## src/rtl/alu_cmd_sequencer.sv

```systemverilog
// Command sequencer for the 16-bit breadboard ALU: owns the 32-bit accumulator, drives the
// external combinational ALU, and runs signed div/mod on an internal restoring divider.
module alu_cmd_sequencer #(
    parameter int DATA_W = 16,
    parameter int RES_W  = 32
) (
    input  logic              clk,
    input  logic              rst_n,
    input  logic              cmd_valid,
    output logic              cmd_ready,
    input  logic [3:0]        cmd_op,
    input  logic [DATA_W-1:0] cmd_data,
    output logic [DATA_W-1:0] alu_a,
    output logic [DATA_W-1:0] alu_b,
    output logic [3:0]        alu_op,
    input  logic [RES_W-1:0]  alu_result,
    input  logic              alu_ovf,
    output logic              res_valid,
    input  logic              res_ready,
    output logic [RES_W-1:0]  res_data,
    output logic [1:0]        res_err,
    output logic              busy
);
    localparam int CNT_W = $clog2(DATA_W) + 1;
    localparam int EXT_W = RES_W - DATA_W;

    typedef enum logic [2:0] {
        S_IDLE,
        S_EXEC,
        S_DIV,
        S_FIX,
        S_DONE
    } state_t;

    typedef enum logic [3:0] {
        OP_ADD = 4'd0, OP_SUB, OP_MUL, OP_DIV, OP_MOD, OP_AND, OP_OR, OP_NAND,
        OP_NOR, OP_XOR, OP_XNOR, OP_NOT, OP_ONES, OP_CLEAR, OP_NOP, OP_ILLEGAL
    } op_t;

    state_t              state_q, state_d;
    logic [RES_W-1:0]    acc_q;
    logic [DATA_W-1:0]   a_q, b_q;
    op_t                 op_q;
    logic [1:0]          err_q;

    // Divider: quo_q starts as |A| and shifts out dividend bits while shifting in quotient bits.
    logic [DATA_W-1:0]   quo_q, dvs_q, rem_q;
    logic [CNT_W-1:0]    cnt_q;

    logic                cmd_is_div, b_is_zero, div_last, ovf_err;
    logic [DATA_W:0]     rem_shift, rem_trial;
    logic                take;
    logic [RES_W-1:0]    exec_result;
    logic [RES_W-1:0]    quo_ext, rem_ext, quo_signed, rem_signed;

    function automatic logic [DATA_W-1:0] magnitude(input logic [DATA_W-1:0] v);
        return v[DATA_W-1] ? (~v + DATA_W'(1)) : v;
    endfunction

    assign cmd_is_div = (cmd_op == OP_DIV) || (cmd_op == OP_MOD);
    assign b_is_zero  = (acc_q[DATA_W-1:0] == '0);
    assign div_last   = (cnt_q == CNT_W'(DATA_W - 1));
    assign ovf_err    = alu_ovf && ((op_q == OP_ADD) || (op_q == OP_SUB));

    assign alu_a    = a_q;
    assign alu_b    = b_q;
    assign alu_op   = op_q;
    assign res_data = acc_q;
    assign res_err  = err_q;

    // NOTE: every sequential block uses non-blocking assignments so all registers update
    // from the same pre-edge values regardless of evaluation order.
    always_ff @(posedge clk or negedge rst_n) begin
        if (!rst_n) begin
            state_q <= S_IDLE;
        end else begin
            state_q <= state_d;
        end
    end

    // NOTE: each output of this block gets a default before the case, so no path leaves
    // a signal unassigned and no latch is inferred.
    always_comb begin
        state_d   = state_q;
        cmd_ready = 1'b0;
        res_valid = 1'b0;
        busy      = 1'b1;
        case (state_q)
            S_IDLE: begin
                cmd_ready = 1'b1;
                busy      = 1'b0;
                if (cmd_valid) begin
                    if (cmd_is_div) begin
                        state_d = b_is_zero ? S_DONE : S_DIV;
                    end else if (cmd_op == OP_ILLEGAL) begin
                        state_d = S_DONE;
                    end else begin
                        state_d = S_EXEC;
                    end
                end
            end
            S_EXEC: state_d = S_DONE;
            S_DIV: begin
                if (div_last) begin
                    state_d = S_FIX;
                end
            end
            S_FIX: state_d = S_DONE;
            S_DONE: begin
                res_valid = 1'b1;
                if (res_ready) begin
                    state_d = S_IDLE;
                end
            end
            default: state_d = S_IDLE;
        endcase
    end

    // One restoring step: the trial subtraction's sign bit says whether the divisor fits.
    always_comb begin
        rem_shift = {1'b0, rem_q[DATA_W-2:0], quo_q[DATA_W-1]};
        if (rem_q[DATA_W-1]) begin
            rem_shift = {rem_q, quo_q[DATA_W-1]};
        end
        rem_trial = rem_shift - {1'b0, dvs_q};
        take      = ~rem_trial[DATA_W];
    end

    always_comb begin
        exec_result = alu_result;
        case (op_q)
            OP_ONES:  exec_result = '1;
            OP_CLEAR: exec_result = '0;
            OP_NOP:   exec_result = acc_q;
            default:  exec_result = alu_result;
        endcase
    end

    // Quotient is negated when operand signs differ; remainder follows the dividend's sign.
    always_comb begin
        quo_ext    = {{EXT_W{1'b0}}, quo_q};
        rem_ext    = {{EXT_W{1'b0}}, rem_q};
        quo_signed = (a_q[DATA_W-1] ^ b_q[DATA_W-1]) ? (~quo_ext + RES_W'(1)) : quo_ext;
        rem_signed = a_q[DATA_W-1] ? (~rem_ext + RES_W'(1)) : rem_ext;
    end

    always_ff @(posedge clk or negedge rst_n) begin
        if (!rst_n) begin
            acc_q <= '0;
            a_q   <= '0;
            b_q   <= '0;
            op_q  <= OP_ADD;
            err_q <= '0;
            quo_q <= '0;
            dvs_q <= '0;
            rem_q <= '0;
            cnt_q <= '0;
        end else begin
            case (state_q)
                S_IDLE: begin
                    if (cmd_valid) begin
                        a_q   <= cmd_data;
                        b_q   <= acc_q[DATA_W-1:0];
                        op_q  <= op_t'(cmd_op);
                        quo_q <= magnitude(cmd_data);
                        dvs_q <= magnitude(acc_q[DATA_W-1:0]);
                        rem_q <= '0;
                        cnt_q <= '0;
                        if (cmd_is_div && b_is_zero) begin
                            err_q <= 2'b10;
                        end else if (cmd_op == OP_ILLEGAL) begin
                            err_q <= 2'b11;
                        end else begin
                            err_q <= 2'b00;
                        end
                    end
                end
                S_EXEC: begin
                    acc_q <= exec_result;
                    err_q <= {1'b0, ovf_err};
                end
                S_DIV: begin
                    quo_q <= {quo_q[DATA_W-2:0], take};
                    rem_q <= take ? rem_trial[DATA_W-1:0] : rem_shift[DATA_W-1:0];
                    cnt_q <= cnt_q + CNT_W'(1);
                end
                S_FIX: begin
                    acc_q <= (op_q == OP_MOD) ? rem_signed : quo_signed;
                end
                default: begin
                end
            endcase
        end
    end

endmodule
```

## config.mk

```make
export PLATFORM = asap7
export DESIGN_NAME = alu_cmd_sequencer
export DESIGN_NICKNAME = d
export VERILOG_FILES = /design/src/rtl/alu_cmd_sequencer.sv
export SDC_FILE = /design/constraint.sdc
export NUM_CORES = 1
export LEC_CHECK = 0
export ABC_AREA = 1
export BUFFER_PORTS_ARGS = -buffer_cell BUFx3_ASAP7_75t_R
export CAP_MARGIN = 10
export CORE_MARGIN = 2.5
export CORE_UTILIZATION = 48
export CORNER = BC
export CTS_BUF_LIST = BUFx4_ASAP7_75t_R
export CTS_CLUSTER_SIZE = 8
export DETAILED_ROUTE_END_ITERATION = 10
export GPL_ROUTABILITY_DRIVEN = 1
export MAX_ROUTING_LAYER = M5
export PLACE_DENSITY = 0.7
export SYNTH_ARGS = -nofsm -noshare
export SYNTH_HDL_FRONTEND = slang
export SYNTH_SLANG_ARGS = --single-unit
```

## constraint.sdc

```tcl
# times in ps, capacitances in fF
create_clock -name clk -period 550 [get_ports clk]
set_input_delay 82.5 -clock clk [delete_from_list [all_inputs] [get_ports clk]]
set_output_delay 82.5 -clock clk [all_outputs]
set_load 2 [all_outputs]
```

## asap7_excerpts/config.mk

```make
# From asap7/config.mk (excerpt)
# A value set with ?= is a default, which the design's own settings replace.
export DONT_USE_CELLS          = *x1p*_ASAP7* *xp*_ASAP7*
export DONT_USE_CELLS          += SDF* ICG*
export IO_PLACER_H             ?= M4
export IO_PLACER_V             ?= M5
export PLACE_DENSITY ?= 0.60
export MIN_ROUTING_LAYER       ?= M2
export MIN_CLK_ROUTING_LAYER   ?= M4
export MAX_ROUTING_LAYER       ?= M7
```

## asap7_excerpts/tech.lef

```lef
# From asap7/lef/asap7_tech_1x_201209.lef (excerpt)
LAYER M2
  TYPE ROUTING ;
  DIRECTION HORIZONTAL ;
  WIDTH 0.018 ;
  PITCH 0.045 0.036 ;
END M2
LAYER M3
  TYPE ROUTING ;
  DIRECTION VERTICAL ;
  PITCH 0.036 ;
  WIDTH 0.018 ;
END M3
LAYER M4
  TYPE ROUTING ;
  DIRECTION HORIZONTAL ;
  PITCH 0.048 ;
  WIDTH 0.024 ;
END M4
LAYER M5
  TYPE ROUTING ;
  DIRECTION VERTICAL ;
  PITCH 0.048 ;
  WIDTH 0.024 ;
END M5
LAYER M6
  TYPE ROUTING ;
  DIRECTION HORIZONTAL ;
  PITCH 0.064 ;
  WIDTH 0.032 ;
END M6
LAYER M7
  TYPE ROUTING ;
  DIRECTION VERTICAL ;
  PITCH 0.064 ;
  WIDTH 0.032 ;
  TYPE ROUTING ;
  DIRECTION VERTICAL ;
END M7
# From asap7/lef/asap7sc7p5t_28_R_1x_220121a.lef (excerpt)
SITE asap7sc7p5t
  CLASS CORE ;
  SIZE 0.054 BY 0.270 ;
END asap7sc7p5t
```

## asap7_excerpts/setRC.tcl

```tcl
# From asap7/setRC.tcl (excerpt)
# Resistance in kohm and capacitance in fF, per um of wire. Final timing uses extracted values instead.
set_layer_rc -layer M2 -resistance 4.62311E-02 -capacitance 1.84542E-01
set_layer_rc -layer M3 -resistance 3.63251E-02 -capacitance 1.53955E-01
set_layer_rc -layer M4 -resistance 2.03083E-02 -capacitance 1.89434E-01
set_layer_rc -layer M5 -resistance 1.93005E-02 -capacitance 1.71593E-01
set_layer_rc -layer M6 -resistance 1.18619E-02 -capacitance 1.76146E-01
set_layer_rc -layer M7 -resistance 1.25311E-02 -capacitance 1.47030E-01
set_wire_rc -signal -resistance 3.23151E-02 -capacitance 1.73323E-01
set_wire_rc -clock -resistance 5.13971E-02 -capacitance 1.44549E-01
```

## asap7_excerpts/cells.lib

```liberty
/* Parts of the Liberty data used for synthesis and timing (excerpt, values as in the source).
   Cells: for some kinds of gate, the type with the most total area after synthesis (run 1). Some
   cells of the worst setup path after synthesis (run 1) are included. Some of that path's arcs have
   their delay table, with only the index points near the path's slews and loads. Of an arc's
   conditions, only those that set its delay on the path are kept. The other tables are samples, cut
   to their first index points. All files have the units and conditions of the first. Everything
   else is left out. */
/* asap7/lib/NLDM/asap7sc7p5t_AO_RVT_FF_nldm_211120.lib.gz */
library (asap7sc7p5t_AO_RVT_FF_nldm_211120) {
  delay_model : table_lookup;
  capacitive_load_unit (1,ff);
  leakage_power_unit : "1pW";
  time_unit : "1ps";
  voltage_unit : "1V";
  nom_temperature : 0;
  nom_voltage : 0.77;
  operating_conditions (PVT_0P77V_0C) {
    process : 1;
    temperature : 0;
    voltage : 0.77;
  }
  power_lut_template (power_template_7x7_x1) {
    variable_1 : input_transition_time;
    variable_2 : total_output_net_capacitance;
  }
  cell (AO21x1_ASAP7_75t_R) {
    area : 0.08748;
    leakage_power () {
      value : 82.0151;
    }
    pin (Y) {
      direction : output;
      function : "(A1 * A2) + (B)";
      internal_power () {
        related_pin : "B";
        when : "(!A1 * !A2)";
        rise_power (power_template_7x7_x1) {
          index_1 ("5, 10");
          index_2 ("0.72, 1.44");
          values ( \
            "0.124563, 0.130423", \
            "0.118582, 0.123404" \
          );
        }
      }
    }
    pin (A1) {
      direction : input;
      capacitance : 0.620008;
    }
    pin (A2) {
      direction : input;
      capacitance : 0.634173;
    }
    pin (B) {
      direction : input;
      capacitance : 0.634463;
    }
  }
}
/* asap7/lib/NLDM/asap7sc7p5t_INVBUF_RVT_FF_nldm_220122.lib.gz */
library (asap7sc7p5t_INVBUF_RVT_FF_nldm_211120) {
  lu_table_template (delay_template_7x7_x1) {
    variable_1 : input_net_transition;
    variable_2 : total_output_net_capacitance;
  }
  cell (BUFx12f_ASAP7_75t_R) {
    area : 0.26244;
    pin (Y) {
      direction : output;
      function : "A";
      timing () {
        related_pin : "A";
        timing_sense : positive_unate;
        timing_type : combinational;
        cell_rise (delay_template_7x7_x1) {
          index_1 ("20, 40");
          index_2 ("11.52, 23.04, 46.08");
          values ( \
            "17.655, 20.8807, 26.7487", \
            "21.0962, 24.3763, 30.2871" \
          );
        }
      }
    }
    pin (A) {
      direction : input;
      capacitance : 2.60175;
    }
  }
  cell (INVx1_ASAP7_75t_R) {
    area : 0.04374;
    leakage_power () {
      value : 32.6162;
    }
    pin (Y) {
      direction : output;
      function : "!A";
      timing () {
        related_pin : "A";
        timing_sense : negative_unate;
        timing_type : combinational;
        cell_fall (delay_template_7x7_x1) {
          index_1 ("10, 20, 40");
          index_2 ("1.44, 2.88");
          values ( \
            "7.93671, 11.3697", \
            "10.1602, 14.3589", \
            "13.0167, 18.6943" \
          );
        }
      }
    }
    pin (A) {
      direction : input;
      capacitance : 0.683716;
    }
  }
}
/* asap7/lib/NLDM/asap7sc7p5t_OA_RVT_FF_nldm_211120.lib.gz */
library (asap7sc7p5t_OA_RVT_FF_nldm_211120) {
  lu_table_template (delay_template_7x7_x1) {
    variable_1 : input_net_transition;
    variable_2 : total_output_net_capacitance;
  }
  cell (OAI21x1_ASAP7_75t_R) {
    area : 0.11664;
    leakage_power () {
      value : 91.5746;
    }
    pin (Y) {
      direction : output;
      function : "(!A1 * !A2) + (!B)";
      timing () {
        related_pin : "A1";
        timing_sense : negative_unate;
        timing_type : combinational;
        cell_fall (delay_template_7x7_x1) {
          index_1 ("10, 20, 40");
          index_2 ("1.44, 2.88, 5.76, 11.52");
          values ( \
            "8.20331, 11.2231, 17.0461, 28.5725", \
            "9.48916, 12.9308, 18.9553, 30.5535", \
            "11.4134, 15.4485, 22.4005, 34.5899" \
          );
        }
      }
    }
    pin (A1) {
      direction : input;
      capacitance : 1.23921;
    }
    pin (A2) {
      direction : input;
      capacitance : 1.07892;
    }
    pin (B) {
      direction : input;
      capacitance : 1.37889;
    }
  }
}
/* asap7/lib/NLDM/asap7sc7p5t_SIMPLE_RVT_FF_nldm_211120.lib.gz */
library (asap7sc7p5t_SIMPLE_RVT_FF_nldm_250407) {
  lu_table_template (delay_template_7x7) {
    variable_1 : input_net_transition;
    variable_2 : total_output_net_capacitance;
  }
  cell (FAx1_ASAP7_75t_R) {
    area : 0.20412;
    pin (CON) {
      direction : output;
      function : "(!A * !B) + (!A * !CI) + (!B * !CI)";
      timing () {
        related_pin : "CI";
        timing_sense : negative_unate;
        timing_type : combinational;
        when : "(!A * B)";
        cell_rise (delay_template_7x7) {
          index_1 ("10, 20, 40");
          index_2 ("0.72, 1.44, 2.88");
          values ( \
            "14.9002, 18.8075, 26.4331", \
            "17.9819, 21.8717, 29.5052", \
            "23.0376, 27.7676, 35.8551" \
          );
        }
      }
    }
    pin (SN) {
      direction : output;
      function : "(A * B * !CI) + (A * !B * CI) + (!A * B * CI) + (!A * !B * !CI)";
    }
    pin (A) {
      direction : input;
      capacitance : 2.04328;
    }
    pin (B) {
      direction : input;
      capacitance : 2.24198;
    }
    pin (CI) {
      direction : input;
      capacitance : 1.65129;
    }
  }
  cell (NAND2x1_ASAP7_75t_R) {
    area : 0.08748;
    pin (Y) {
      direction : output;
      function : "(!A) + (!B)";
      timing () {
        related_pin : "A";
        timing_sense : negative_unate;
        timing_type : combinational;
        cell_rise (delay_template_7x7) {
          index_1 ("20, 40");
          index_2 ("0.72, 1.44, 2.88");
          values ( \
            "12.2943, 14.6909, 18.764", \
            "16.4925, 19.5726, 24.8797" \
          );
        }
      }
    }
    pin (A) {
      direction : input;
      capacitance : 1.07898;
    }
    pin (B) {
      direction : input;
      capacitance : 1.08055;
    }
  }
  cell (NOR2x1_ASAP7_75t_R) {
    area : 0.08748;
    cell_leakage_power : 45.8729;
    leakage_power () {
      value : 45.8729;
    }
    pin (Y) {
      direction : output;
      function : "(!A * !B)";
      timing () {
        related_pin : "A";
        timing_sense : negative_unate;
        timing_type : combinational;
        cell_rise (delay_template_7x7) {
          index_1 ("10, 20");
          index_2 ("0.72, 1.44, 2.88");
          values ( \
            "8.09743, 10.0696, 13.8263", \
            "9.68593, 12.0373, 16.2116" \
          );
        }
      }
    }
    pin (A) {
      direction : input;
      capacitance : 1.08944;
    }
    pin (B) {
      direction : input;
      capacitance : 1.10419;
    }
  }
}
/* asap7/lib/NLDM/asap7sc7p5t_SEQ_RVT_FF_nldm_220123.lib */
library (asap7sc7p5t_SEQ_RVT_FF_nldm_220123) {
  power_lut_template (passive_power_template_7x1) {
    variable_1 : input_transition_time;
  }
  cell (DFFASRHQNx1_ASAP7_75t_R) {
    area : 0.37908;
    leakage_power () {
      value : 190.671;
    }
    pin (QN) {
      direction : output;
      function : "IQN";
    }
    pin (CLK) {
      direction : input;
      capacitance : 0.503152;
      internal_power () {
        when : "(!D * !RESETN * !SETN * !QN)";
        rise_power (passive_power_template_7x1) {
          index_1 ("5, 10, 20");
          values ( \
            "0.3345, 0.32966, 0.324972" \
          );
        }
      }
    }
    pin (D) {
      direction : input;
      capacitance : 0.623429;
    }
    pin (RESETN) {
      direction : input;
      capacitance : 0.802909;
    }
    pin (SETN) {
      direction : input;
      capacitance : 1.16446;
    }
    ff (IQN,IQNN) {
      clear : "!SETN";
      clocked_on : "CLK";
      next_state : "!D";
      preset : "!RESETN";
    }
  }
}
```

; After elaboration in Yosys (flattened, before gate mapping)
; Index checks and enable logic that the tools add are counted.
[totals]
reg_bits = 126
latchBits = 0
ram_bits = 0
romBits = 0
input_bits = 57
output_inout_bits = 73
mem_count = 0
[op_classes]
n_addsub = 6
mul = 0
div = 0
magnitude_cmp = 0
n_eq_ne = 17
shifts = 0
n_mux = 29
bitwise = 6
n_reduce_logical = 16
[op_table]
columns = cell, n
row1 = 32-bit two-way mux, 3
row2 = 32-bit one-hot mux with 3 select lines, 1
row3 = 16-bit two-way mux, 5
row4 = "32-bit by 1-bit adder with 32-bit output, second input constant", 2
row5 = 16-bit NOT with 32-bit output, 2
row6 = 16-bit one-hot mux with 2 select lines, 2
row7 = 32-bit one-hot mux with 2 select lines, 1
row8 = "16-bit by 1-bit adder with 16-bit output, second input constant", 2
row9 = 16-bit NOT, 2
row10 = 3-bit two-way mux, 6
row11 = 17-bit two-way mux, 1
row12 = 17-bit by 16-bit subtractor with 17-bit output, 1
row13 = "4-bit equality test, second input constant", 4
row14 = 16-bit logical NOT, 1
row15 = 3-bit one-hot mux with 4 select lines, 1
row16 = 5-bit one-hot mux with 2 select lines, 1
row17 = "4-bit by 3-bit equality test with 1-bit output, second input constant", 2
row18 = "2-bit != test, second input constant", 4
row19 = 2-bit AND reduction, 4
row20 = "3-bit by 2-bit equality test with 1-bit output, second input constant", 2
row21 = 2-bit two-way mux, 3
row22 = 2-bit nonzero test, 3
row23 = "5-bit by 1-bit adder with 5-bit output, second input constant", 1
row24 = "5-bit by 4-bit equality test with 1-bit output, second input constant", 1
row25 = other kinds (15), 19

; Depth between registers and ports, before layout
; Gate-level depths: netlist (run 1).
[logic_depth]
word_depth = 6
ltp_mapped = 13
depth_no_buf = 13

; Worst setup path before layout (run 1)
; Ideal clock, no wire load.
[synth_timing]
kind = register to register
from = register quo_q[15]
to = register rem_q[8]
setup_ps = 15.0
arrival_ps = 245.9
required_time_ps = 535.0
slack_ps = 289.1
stages_incl_launch_ff = 13
n_path_buf = 1
cell_sequence = DFFASRHQNx1 -> NAND2x1 -> INVx1 -> FAx1 -> INVx1 -> NOR2x1 -> OAI21x1 -> OAI21x1 -> AOI21x1 -> XOR2x2 -> BUFx12f -> NOR2x1 -> OAI21x1
[synth_via]
elab_chain_len = 4
[synth_rtl]
columns = element, line
row1 = start: declaration, 47  ; logic [DATA_W-1:0] quo_q, dvs_q, rem_q;
row2 = start signal: assignment, 165  ; quo_q <= magnitude(cmd_data);
row3 = start signal: assignment, 183  ; quo_q <= {quo_q[DATA_W-2:0], take};
row4 = 17-bit two-way mux, 122  ; if (rem_q[DATA_W-1]) begin
row5 = 17-bit by 16-bit subtractor with 17-bit output, 125  ; rem_trial = rem_shift - {1'b0, dvs_q};
row6 = 16-bit two-way mux, 184  ; rem_q <= take ? rem_trial[DATA_W-1:0] : rem_shift[DATA_W-1:0];
row7 = 16-bit one-hot mux with 2 select lines, 159  ; case (state_q)
row8 = end signal: assignment, 184
row9 = end: declaration, 47
; No other way between the ends.
; A chain may end at the register's enable or synchronous reset.

; Worst setup path in the final report (run 1)
[layout_timing]
from = register state_q[1]
to = register acc_q[5], in the netlist res_data[5]
[layout_via]
elab_chain_len = 3
elab_cells_between_ends = 6
[layout_rtl]
columns = element, line
row1 = start: declaration, 40  ; state_t state_q, state_d;
row2 = start signal: assignment, 77  ; state_q <= state_d;
row3 = 3-bit by 1-bit equality test with 1-bit output / 3-bit by 2-bit equality test with 1-bit output (equally long branches), 159
row4 = 2-bit != test (no line) / 2-bit nonzero test (equally long branches), -
row5 = 2-bit AND reduction (no line), -
row6 = end signal: assignment, 179  ; acc_q <= exec_result;
row7 = end signal: assignment, 188  ; acc_q <= (op_q == OP_MOD) ? rem_signed : quo_signed;
row8 = end: declaration, 41  ; logic [RES_W-1:0] acc_q;
; Several ways; a longest one is shown, not always the timed one.

; The excerpt's cells in the synthesized netlist (run 1)
[synth_cell_usage]
columns = lib_cell, n, total_area_um2
row1 = DFFASRHQNx1, 125, 47.385
row2 = AO21x1, 160, 13.997
row3 = OAI21x1, 105, 12.247
row4 = NOR2x1, 84, 7.348
row5 = INVx1, 165, 7.217
row6 = NAND2x1, 69, 6.036
row7 = BUFx12f, 2, 0.525
row8 = FAx1, 1, 0.204
row9 = types not in the excerpt (29), 362, 41.524
row10 = total, 1073, 136.483

; Slew, load and delay along the worst setup path after synthesis (run 1)
; Ideal clock, no wire load.
[synth_path_start]
kind = register to register
launch_clock_arrival_ps = 0.0
[synth_path_arcs]
columns = lib_cell, arc, edge_in_out, in_slew_ps, fanout, load_fF, arc_delay_ps
row1 = DFFASRHQNx1, CLK to QN, rise to fall, 0.0, 5, 5.19, 52.9
row2 = NAND2x1, A to Y, fall to rise, 37.8, 2, 1.31, 18.5
row3 = INVx1, A to Y, rise to fall, 20.1, 1, 1.65, 10.8
row4 = FAx1, CI to CON, fall to rise, 13.1, 1, 0.68, 15.6
row5 = INVx1, A to Y, rise to fall, 27.4, 2, 2.16, 13.6
row6 = NOR2x1, A to Y, fall to rise, 16.8, 1, 1.24, 10.8
row7 = OAI21x1, A1 to Y, rise to fall, 12.1, 3, 2.90, 11.6
row8 = OAI21x1, A1 to Y, fall to rise, 21.1, 4, 3.48, 19.8
row9 = AOI21x1, A1 to Y, rise to fall, 27.9, 2, 1.99, 14.4
row10 = XOR2x2, A to Y, fall to rise, 18.1, 8, 9.59, 39.5
row11 = BUFx12f, A to Y, rise to rise, 32.6, 10, 13.26, 20.3
row12 = NOR2x1, B to Y, rise to fall, 12.1, 1, 1.22, 8.9
row13 = OAI21x1, A1 to Y, fall to rise, 10.8, 1, 0.62, 9.1
[synth_capture]
arrival_ps = 245.9
required_time_ps = 535.0
slack_ps = 289.1

==> results of run 1 <==
[report_power, final]
group | internal, mW | switching (mW) | total, mW | leakage [nW]
sequential | 0.499 | 0.150 | 0.649 | 13.9
clock | 0.0952 | 0.154 | 0.250 | 2.36
combinational | 0.635 | 0.742 | 1.38 | 64.8
[routing by layer]
metal	GRT usage, %	vias up
M7	-	-
M6	-	0
M5	1.70	0
M4	2.77	101
M3	17.6	584
M2	18.8	5602
M1	-	3812
[final timing paths]
| path | cells after the start | end | startpoint |
|---|---|---|---|
| setup / recovery | 5 | res_data[5] | state_q[1] |
| min in group clk | 1 | quo_q[14] | quo_q[14] |
| hold / removal | 1 | alu_b[9] | rst_n |
| max in group asynchronous | 3 | quo_q[2] | rst_n |
| hold reg to reg | 1 | quo_q[14] | quo_q[14] |
| setup reg to reg | 5 | res_data[5] | state_q[1] |
[cells in the final DEF (no fill, tap or decap), types with 12 or more instances in the layout]
master / instances
AOI21x1: 36
XOR2x2: 43
OAI22x1: 22
OA21x2: 25
TIEHIx1: 125
AO21x1: 160
BUFx3: 134
AND3x1: 51
DFFASRHQNx1: 125
INVx1: 165
BUFx4: 18
AO22x1: 12
OAI21x1: 105
NAND2x1: 69
NOR2x1: 84
AND2x2: 35
[critical path, cell delays in order (launching register included)]
cell and delay (ps):
DFFASRHQNx1 54, INVx1 19, OR5x1 44, AND2x2 61, INVx1 99, AO22x1 38
[layout make-up]
type / count / area [sq um]
fill: 1564 / 121
multi-input combinational: 715 / 75.9
sequential: 125 / 47.4
timing repair buffer: 135 / 12.0
inverter: 165 / 7.22
tie: 125 / 5.47
tap: 122 / 3.56
clock inverter: 14 / 2.33
clock buffer: 18 / 1.84
[state kept, by name, indices dropped and copies added (netlist names)]
signal / cells
alu_a: 16
alu_b: 16
alu_op: 4
cnt_q: 5
dvs_q: 15
quo_q: 16
rem_q: 16
res_data: 32
res_err: 2
state_q: 3
[logic make-up (layout without fill, tap and decap cells)]
family | count (synthesis) | in the layout | synth area share [%]
AO/OA/AOI/OAI | 372 | 372 | 28.8
AND/OR/NAND/NOR | 279 | 279 | 19.4
buffers and inverters | 232 | 332 | 9.64
flip-flops | 125 | 125 | 34.7
XOR/XNOR | 53 | 53 | 6.23
adder cells (fa/ha/maj) | 11 | 11 | 1.11
other | 1 | 125 | 0.0320
[metrics by stage]
| step | instance area [sq um] | utilization, % | setup WS [ps] |
|---|---|---|---|
| global route | 156 | 56.3 | 180 |
| global placement | 151 | 54.7 | 210 |
| floorplan | 142 | - | 289 |
| detailed placement | 152 | 54.8 | 210 |
| finish | 156 | 56.3 | 186 |
| CTS | 156 | 56.3 | 199 |
==> summary.md, run 1 <==
## STA
• Hold Fails Final Rpt: 0
• peak clock frequency supported by timing: 2.75 GHz
• TNS Setup: 0 ps
• RSZ-0062 raised after global routing: no
• final period utilization: 66.2%
• post-route clock skew: 5.35 ps
• number of setup violations in the final report: 0
• Tightest Pin Transition: 235 ps
• minimum clock period after layout: 364 ps
• final-layout worst hold slack: 32.1 ps
• worst-case headroom to the max-slew limit: 26.7%
• Max Transition Viols Final: 0

## Critical path
• endpoint type of the worst setup path: register
• endpoint required time on the critical path: 592 ps
• sort of element at the start of the critical path: register
• worst setup slack for register-to-register paths: 186 ps
• critical path type: register to register
• critical path fanouts, max: 34
• Worst Path Arrival: 406 ps

## Clock tree
• # H-tree levels: 4
• CTS Root Buffer Type: BUFx4
• number of resized instances in the post-cts repair step: 0
• CTS clock-pin slew for the worst setup and hold paths: 22 ps
• buffer levels on the longest clock path: 2
• CTS Hold Buffers Added: 0
• Post-CTS Setup Bufs: 0
• TritonCTS clock tree: built
• number of buffers inserted during clock tree synthesis: 17
• worst skew pair latency: 58 ps
• number of sinks handled by clock tree synthesis: 125

## Global routing
• largest net degree at the start of global routing: 59
• first-pass GRT wire length: 5.17 mm
• via count of the first global-routing pass: 9245
• GRT overflow: 0
• Tot GR Track Use: 11.0%

## Status
• result of the run: finished, final reports clean

## Route
• Vias: 10099
• drt via density: 7.12
• overall routed net length: 3.35 mm
• detailed-routing iteration count for the pre-antenna-repair pass: 4
• Routed WL per cell: 2.36 microns
• final antenna-violating net count: 0
• length of routed M4 wiring: 361 microns
• total routed wire length on the M2 layer: 1.21 mm
• Detailed Route Iter0 Violations: 266
• uppermost layer routed: M5
• sum of M3 wire segment lengths after detailed routing: 1.69 mm
• DRC violations left: 0

## Logic synthesis
• leading cell types by total area after synthesis: DFFASRHQNx1, AO21x1, OAI21x1
• Mapped Area: 136 sq um
• share of the synthesized area in the top cell type: 34.7%
• average cell area after synthesis: 0.127 sq um
• top cell types by occurrence after synthesis: INVx1, AO21x1, DFFASRHQNx1
• share of synthesized flip-flops with an asynchronous set or reset: 100%
• most instantiated flip-flop cell in the synthesis netlist: DFFASRHQNx1
• total of flip-flops plus latches after synthesis: 125
• most used standard cell by instance count after synthesis: INVx1
• post-synthesis cell count: 1073
• sequential cell area fraction in the yosys report: 34.7%
• count of cell types in the netlist: 37
• number of warnings reported in the yosys synthesis log: 1
• largest area contributor in the synthesized netlist: DFFASRHQNx1

## Final layout
• number of standard cells in the final layout excluding fillers: 1419
• Final nets: 1342
• Area Overhead vs Synth: 14.1%
• fraction of final layout cells with drive strength greater than 1: 23.9%
• total inserted antenna cells: 0

## Die
• Die Wd: 21.9 microns
• Initial Util: 49.3%
• Top Ports: 130
• total die area: 478 sq um
• CORE AREA: 277 sq um
• floorplan row count: 61
• vertical die dimension: 21.9 microns

## Worst hold path
• Tightest Hold Check Type: input port to asynchronous set/reset pin

## Place
• placer congestion estimate: 0.618
• number of input and output port buffers inserted: 129
• HPWL reported at the end of detailed placement: 2.62 mm
• Cell Count Post-Placement: 1387

## Power
• post-layout total power: 2.28 mW
• leakage power: 81.1 nW
• Pwr Density: 14600 nW/um^2
• Worst IR Drop VDD: 0.00339 V

## Job
• number of max-cap violations: 0

Power figures use the tool's default switching activity.
==> inputs of run 2 (changes only) <==
- clock period: 550 -> 360 ps (I/O delays scaled with it)
==> run 2 against run 1 <==
Effect of this change:
- setup slack worse by 130 ps
- combinational power increased by 53%
- flip-flop and latch count unchanged
- sequential share of layout area decreased by 0.30 points
- hold slack got worse by 18 ps
- total power up 54%
- critical path type unchanged
==> summary.md, run 2 (synthesis gave the netlist of run 1 again) <==
## Final layout
• Final nets: 1352
• commonest cells after routing, fill and taps aside: INVx1, AO21x1, BUFx3
• most common cell after layout, fill and taps aside: INVx1
• number of standard cells in the final layout excluding fillers: 1429
• fraction of final layout cells with drive strength greater than 1: 24.5%
• Area Overhead vs Synth: 15.3%
• total inserted antenna cells: 0
• filler cell count: 1579
• number of flip-flops under the largest register name: 32
• cell area after layout: 157 sq um

## Die
• floorplan row count: 61
• Top Ports: 130
• Die Wd: 21.9 microns
• Initial Util: 49.3%
• vertical die dimension: 21.9 microns
• total die area: 478 sq um
• CORE AREA: 277 sq um

## Route
• final antenna-violating net count: 0
• Vias: 10268
• overall routed net length: 3.36 mm
• drt via density: 7.19
• DRC violations left: 0
• Detailed Route Iter0 Violations: 207
• detailed-routing iteration count for the pre-antenna-repair pass: 4
• Routed WL per cell: 2.35 microns

## STA
• Tightest Pin Transition: 187 ps
• post-route clock skew: 5.52 ps
• number of setup violations in the final report: 0
• minimum clock period after layout: 299 ps
• worst-case headroom to the max-slew limit: 41.5%
• final-layout worst hold slack: 14.2 ps
• TNS Setup: 0 ps
• Max Transition Viols Final: 0
• peak clock frequency supported by timing: 3.34 GHz
• RSZ-0062 raised after global routing: no
• Hold Fails Final Rpt: 0
• final period utilization: 83.2%

## Critical path
• endpoint required time on the critical path: 402 ps
• critical path type: register to register
• sort of element at the start of the critical path: register
• series of cell instances along the critical path: NAND2x1, INVx1, FAx1, INVx1, NOR2x1, OAI21x1, OAI21x1, AOI21x1, XOR2x2, NOR2x1, OAI21x1
• critical path fanouts, max: 17
• endpoint type of the worst setup path: register
• Worst Path Arrival: 341 ps
• critical path's slowest cell: DFFASRHQNx1
• gate family responsible for the most delay along the worst path: compound AO/OA/AOI/OAI gates
• most used cell along the critical path: OAI21x1
• maximum cell stage delay along the critical path: 60 ps
• total buffers and inverters traversed by the critical path: 2

## Job
• number of max-cap violations: 0

## Place
• number of input and output port buffers inserted: 129
• HPWL reported at the end of detailed placement: 2.62 mm
• Cell Count Post-Placement: 1396
• placer congestion estimate: 0.610
• post-place instance area: 152 sq um

## Clock tree
• # H-tree levels: 4
• worst skew pair latency: 59 ps
• number of sinks handled by clock tree synthesis: 125
• buffer levels on the longest clock path: 2
• CTS clock-pin slew for the worst setup and hold paths: 24 ps
• TritonCTS clock tree: built
• number of buffers inserted during clock tree synthesis: 17
• CTS Root Buffer Type: BUFx4

## Global routing
• Tot GR Track Use: 11.0%
• GRT overflow: 0
• via count of the first global-routing pass: 9124
• first-pass GRT wire length: 5.14 mm
• largest net degree at the start of global routing: 62

## Worst hold path
• Tightest Hold Check Type: input port to asynchronous set/reset pin

## Status
• result of the run: finished, final reports clean

## Power
• leakage power: 82.2 nW
• Worst IR Drop VDD: 0.00747 V
• Pwr Density: 22300 nW/um^2

run 2: timing repair:
item,4_1_cts,5_1_grt
endpoints found under the hold margin,0,2
hold buffers,0,1
resized for setup,0,0
setup buffers,0,0
setup endpoints to repair,0,0
run 2: metrics by stage:
| stage | utilization, % | power (mW) | setup WS (ps) |
|---|---|---|---|
| CTS | 56.8 | 3.52 | 62.5 |
| detailed placement | 55.0 | 3.11 | 67.6 |
| floorplan | - | 2.66 | 99.1 |
| global placement | 55.0 | 3.10 | 71.2 |
| global route | 56.9 | 3.64 | 51.3 |
| finish | 56.9 | 3.51 | 60.6 |
run 2: final timing paths:
kind | startpoint | to | slack (ps) | cells after the start
worst max-delay path | quo_q[15] | rem_q[14] | 61 | 11
worst min-delay path | rst_n | alu_b[8] | 14 | 2
worst max register to register | quo_q[15] | rem_q[14] | 61 | 11
worst min register to register | quo_q[14] | quo_q[14] | 39 | 1
max in group asynchronous | rst_n | rem_q[3] | 234 | 3
min in group clk | cmd_data[8] | alu_a[8] | 15 | 3
run 2: routing by layer:
| metal | track usage (%) | vias up | wire length [microns] |
|---|---|---|---|
| M5 | 2.26 | 0 | 120 |
| M6 | - | 0 | 0 |
| M4 | 3.32 | 104 | 396 |
| M7 | - | - | 0 |
| M3 | 16.7 | 641 | 1620 |
| M2 | 18.8 | 5691 | 1220 |
| M1 | - | 3832 | - |
run 2: area by class of cell:
| cell class | instances | area [sq um] | share of cell area, % |
|---|---|---|---|
| clock buffer | 17 | 1.74 | 1.10 |
| tie | 125 | 5.47 | 3.48 |
| sequential | 125 | 47.4 | 30.1 |
| inverter | 165 | 7.22 | 4.59 |
| multi-input combinational | 715 | 75.9 | 48.2 |
| tap | 122 | 3.56 | 2.26 |
| clock inverter | 15 | 3.32 | 2.11 |
| timing repair buffer | 145 | 12.7 | 8.09 |
run 2: power by group:
group,internal [mW],switching (mW)
logic,0.965,1.15
clock network,0.152,0.266
registers,0.762,0.216
==> inputs of run 3 (changes only) <==
- clock period: 360 -> 297 ps (I/O delays scaled with it)
==> run 3 against run 2 <==
Effect of this change:
- final cell count up 1.5%
- total power up 22%
- sequential share of layout area down 0.43 points
- combinational power up 24%
- flip-flop and latch count unchanged
- setup slack worse by 44 ps
- largest power group unchanged
==> summary.md, run 3 (synthesis gave the netlist of run 1 again) <==
## STA
• Max Transition Viols Final: 0
• final period utilization: 94.4%
• post-route clock skew: 5.56 ps
• setup slack of the critical path after layout: 16.7 ps
• TNS Setup: 0 ps
• number of setup violations in the final report: 0
• Hold Fails Final Rpt: 0
• worst-case headroom to the max-slew limit: 52.6%
• Tightest Pin Transition: 152 ps
• peak clock frequency supported by timing: 3.57 GHz
• RSZ-0062 raised after global routing: no
• minimum clock period after layout: 280 ps

## Critical path
• critical path type: register to register
• sort of element at the start of the critical path: register
• Worst Path Arrival: 323 ps
• critical path's slowest cell: XOR2x2
• maximum cell stage delay along the critical path: 53 ps
• gate family responsible for the most delay along the worst path: compound AO/OA/AOI/OAI gates
• critical path fanouts, max: 16
• worst setup slack for register-to-register paths: 17 ps
• endpoint required time on the critical path: 340 ps
• total buffers and inverters traversed by the critical path: 3
• endpoint type of the worst setup path: register
• series of cell instances along the critical path: INVx1, NAND2x1, INVx1, FAx1, INVx1, NOR2x1, OAI21x1, OAI21x1, AOI21x1, XOR2x2, NOR2x1, OAI21x1

## Clock tree
• CTS Root Buffer Type: BUFx4
• # H-tree levels: 4
• number of buffers inserted during clock tree synthesis: 17
• number of sinks handled by clock tree synthesis: 125
• worst skew pair latency: 58 ps
• CTS clock-pin slew for the worst setup and hold paths: 22 ps
• TritonCTS clock tree: built
• Post-CTS Setup Bufs: 0
• buffer levels on the longest clock path: 2

## Power
• Pwr Density: 26900 nW/um^2
• leakage power: 85.1 nW
• Worst IR Drop VDD: 0.00945 V

## Die
• vertical die dimension: 21.9 microns
• CORE AREA: 277 sq um
• Die Wd: 21.9 microns
• Top Ports: 130
• floorplan row count: 61
• Initial Util: 49.3%
• total die area: 478 sq um

## Final layout
• total inserted antenna cells: 0
• most common cell after layout, fill and taps aside: INVx1
• commonest cells after routing, fill and taps aside: INVx1, AO21x1, BUFx3
• filler cell count: 1558
• number of flip-flops under the largest register name: 32
• Final nets: 1373
• Area Overhead vs Synth: 16.9%
• cell area after layout: 160 sq um
• fraction of final layout cells with drive strength greater than 1: 25.7%

## Place
• placer congestion estimate: 0.599
• Place WS: 21.7 ps
• HPWL reported at the end of detailed placement: 2.71 mm
• post-place instance area: 154 sq um
• number of input and output port buffers inserted: 129

## Worst hold path
• Tightest Hold Check Type: input port to register

## Global routing
• first-pass GRT wire length: 5.24 mm
• GRT overflow: 0
• Tot GR Track Use: 11.2%
• via count of the first global-routing pass: 9268
• largest net degree at the start of global routing: 59

## Route
• Vias: 10219
• Routed WL per cell: 2.35 microns
• final antenna-violating net count: 0
• Detailed Route Iter0 Violations: 265
• DRC violations left: 0
• overall routed net length: 3.41 mm
• drt via density: 7.05
• detailed-routing iteration count for the pre-antenna-repair pass: 4

## Status
• result of the run: finished, final reports clean

## Job
• number of max-cap violations: 0

run 3: changes by cell type in the layout (fill, tap and decap cells not counted), sizes merged:
cell | before | now
BUF | 162 | 183
CKINVDC | 8 | 9
INV | 172 | 171
run 3: path summary, 6_finish.rpt:
path,startpoint,to,cells past startpoint
worst max-delay path,alu_b[0],rem_q[1],12
worst min-delay path,cmd_data[7],alu_a[7],3
worst max register to register,alu_b[0],rem_q[1],12
worst min register to register,quo_q[14],quo_q[14],1
max in group asynchronous,rst_n,rem_q[6],3
min in group asynchronous,rst_n,alu_b[8],2
run 3: final cells by class:
class | count | area, sq um | area share [%]
clock buffer | 17 | 1.74 | 1.09
clock inverter | 15 | 3.51 | 2.20
inverter | 165 | 7.22 | 4.52
multi-input combinational | 715 | 75.9 | 47.6
sequential | 125 | 47.4 | 29.7
tap | 122 | 3.56 | 2.23
tie | 125 | 5.47 | 3.43
timing repair buffer | 166 | 14.8 | 9.27
run 3: worst register-to-register path, stage by stage, from the launching register on:
cell         delay, ps
DFFASRHQNx1         47
INVx1               15
NAND2x1             14
INVx1               11
FAx1                16
INVx1               15
NOR2x1              12
OAI21x1             13
OAI21x1             22
AOI21x1             16
XOR2x2              53
NOR2x1              21
OAI21x1             12
run 3: per-stage QoR:
stage          power [mW]  utilization, %  hold WS [ps]  std cells
4_1_cts              4.30            57.7          1.70       1449
3_5_place_dp         3.80            55.8          38.5       1417
6_report             4.29            57.7          5.88       1450
2_1_floorplan        3.23               -          27.6       1197
5_1_grt              4.45            57.7          2.16       1450
3_3_place_gp         3.79            55.8          38.1       1417
run 3: per-layer routing:
| metal | up-vias | wire length (microns) | global-route usage (%) | part of all wire [%] |
|---|---|---|---|---|
| M2 | 5620 | 1210 | 18.9 | 35 |
| M7 | - | 0 | - | 0 |
| M1 | 3874 | - | - | - |
| M6 | 0 | 0 | - | 0 |
| M4 | 115 | 417 | 3.20 | 12 |
| M5 | 0 | 90 | 1.77 | 2.6 |
| M3 | 610 | 1690 | 17.7 | 50 |
run 3: power by group:
part,leakage (nW),internal [mW],total [mW],switching (mW)
Sequential,13.9,0.924,1.17,0.245
Combinational,68.5,1.19,2.61,1.42
Clock,2.69,0.184,0.506,0.322
Total,85.1,2.30,4.29,1.99
run 3: timing repair:
action	4_1_cts	5_1_grt
hold buffers	0	1
hold endpoints to repair	0	1
resized for setup	0	0
setup endpoints to repair	0	0
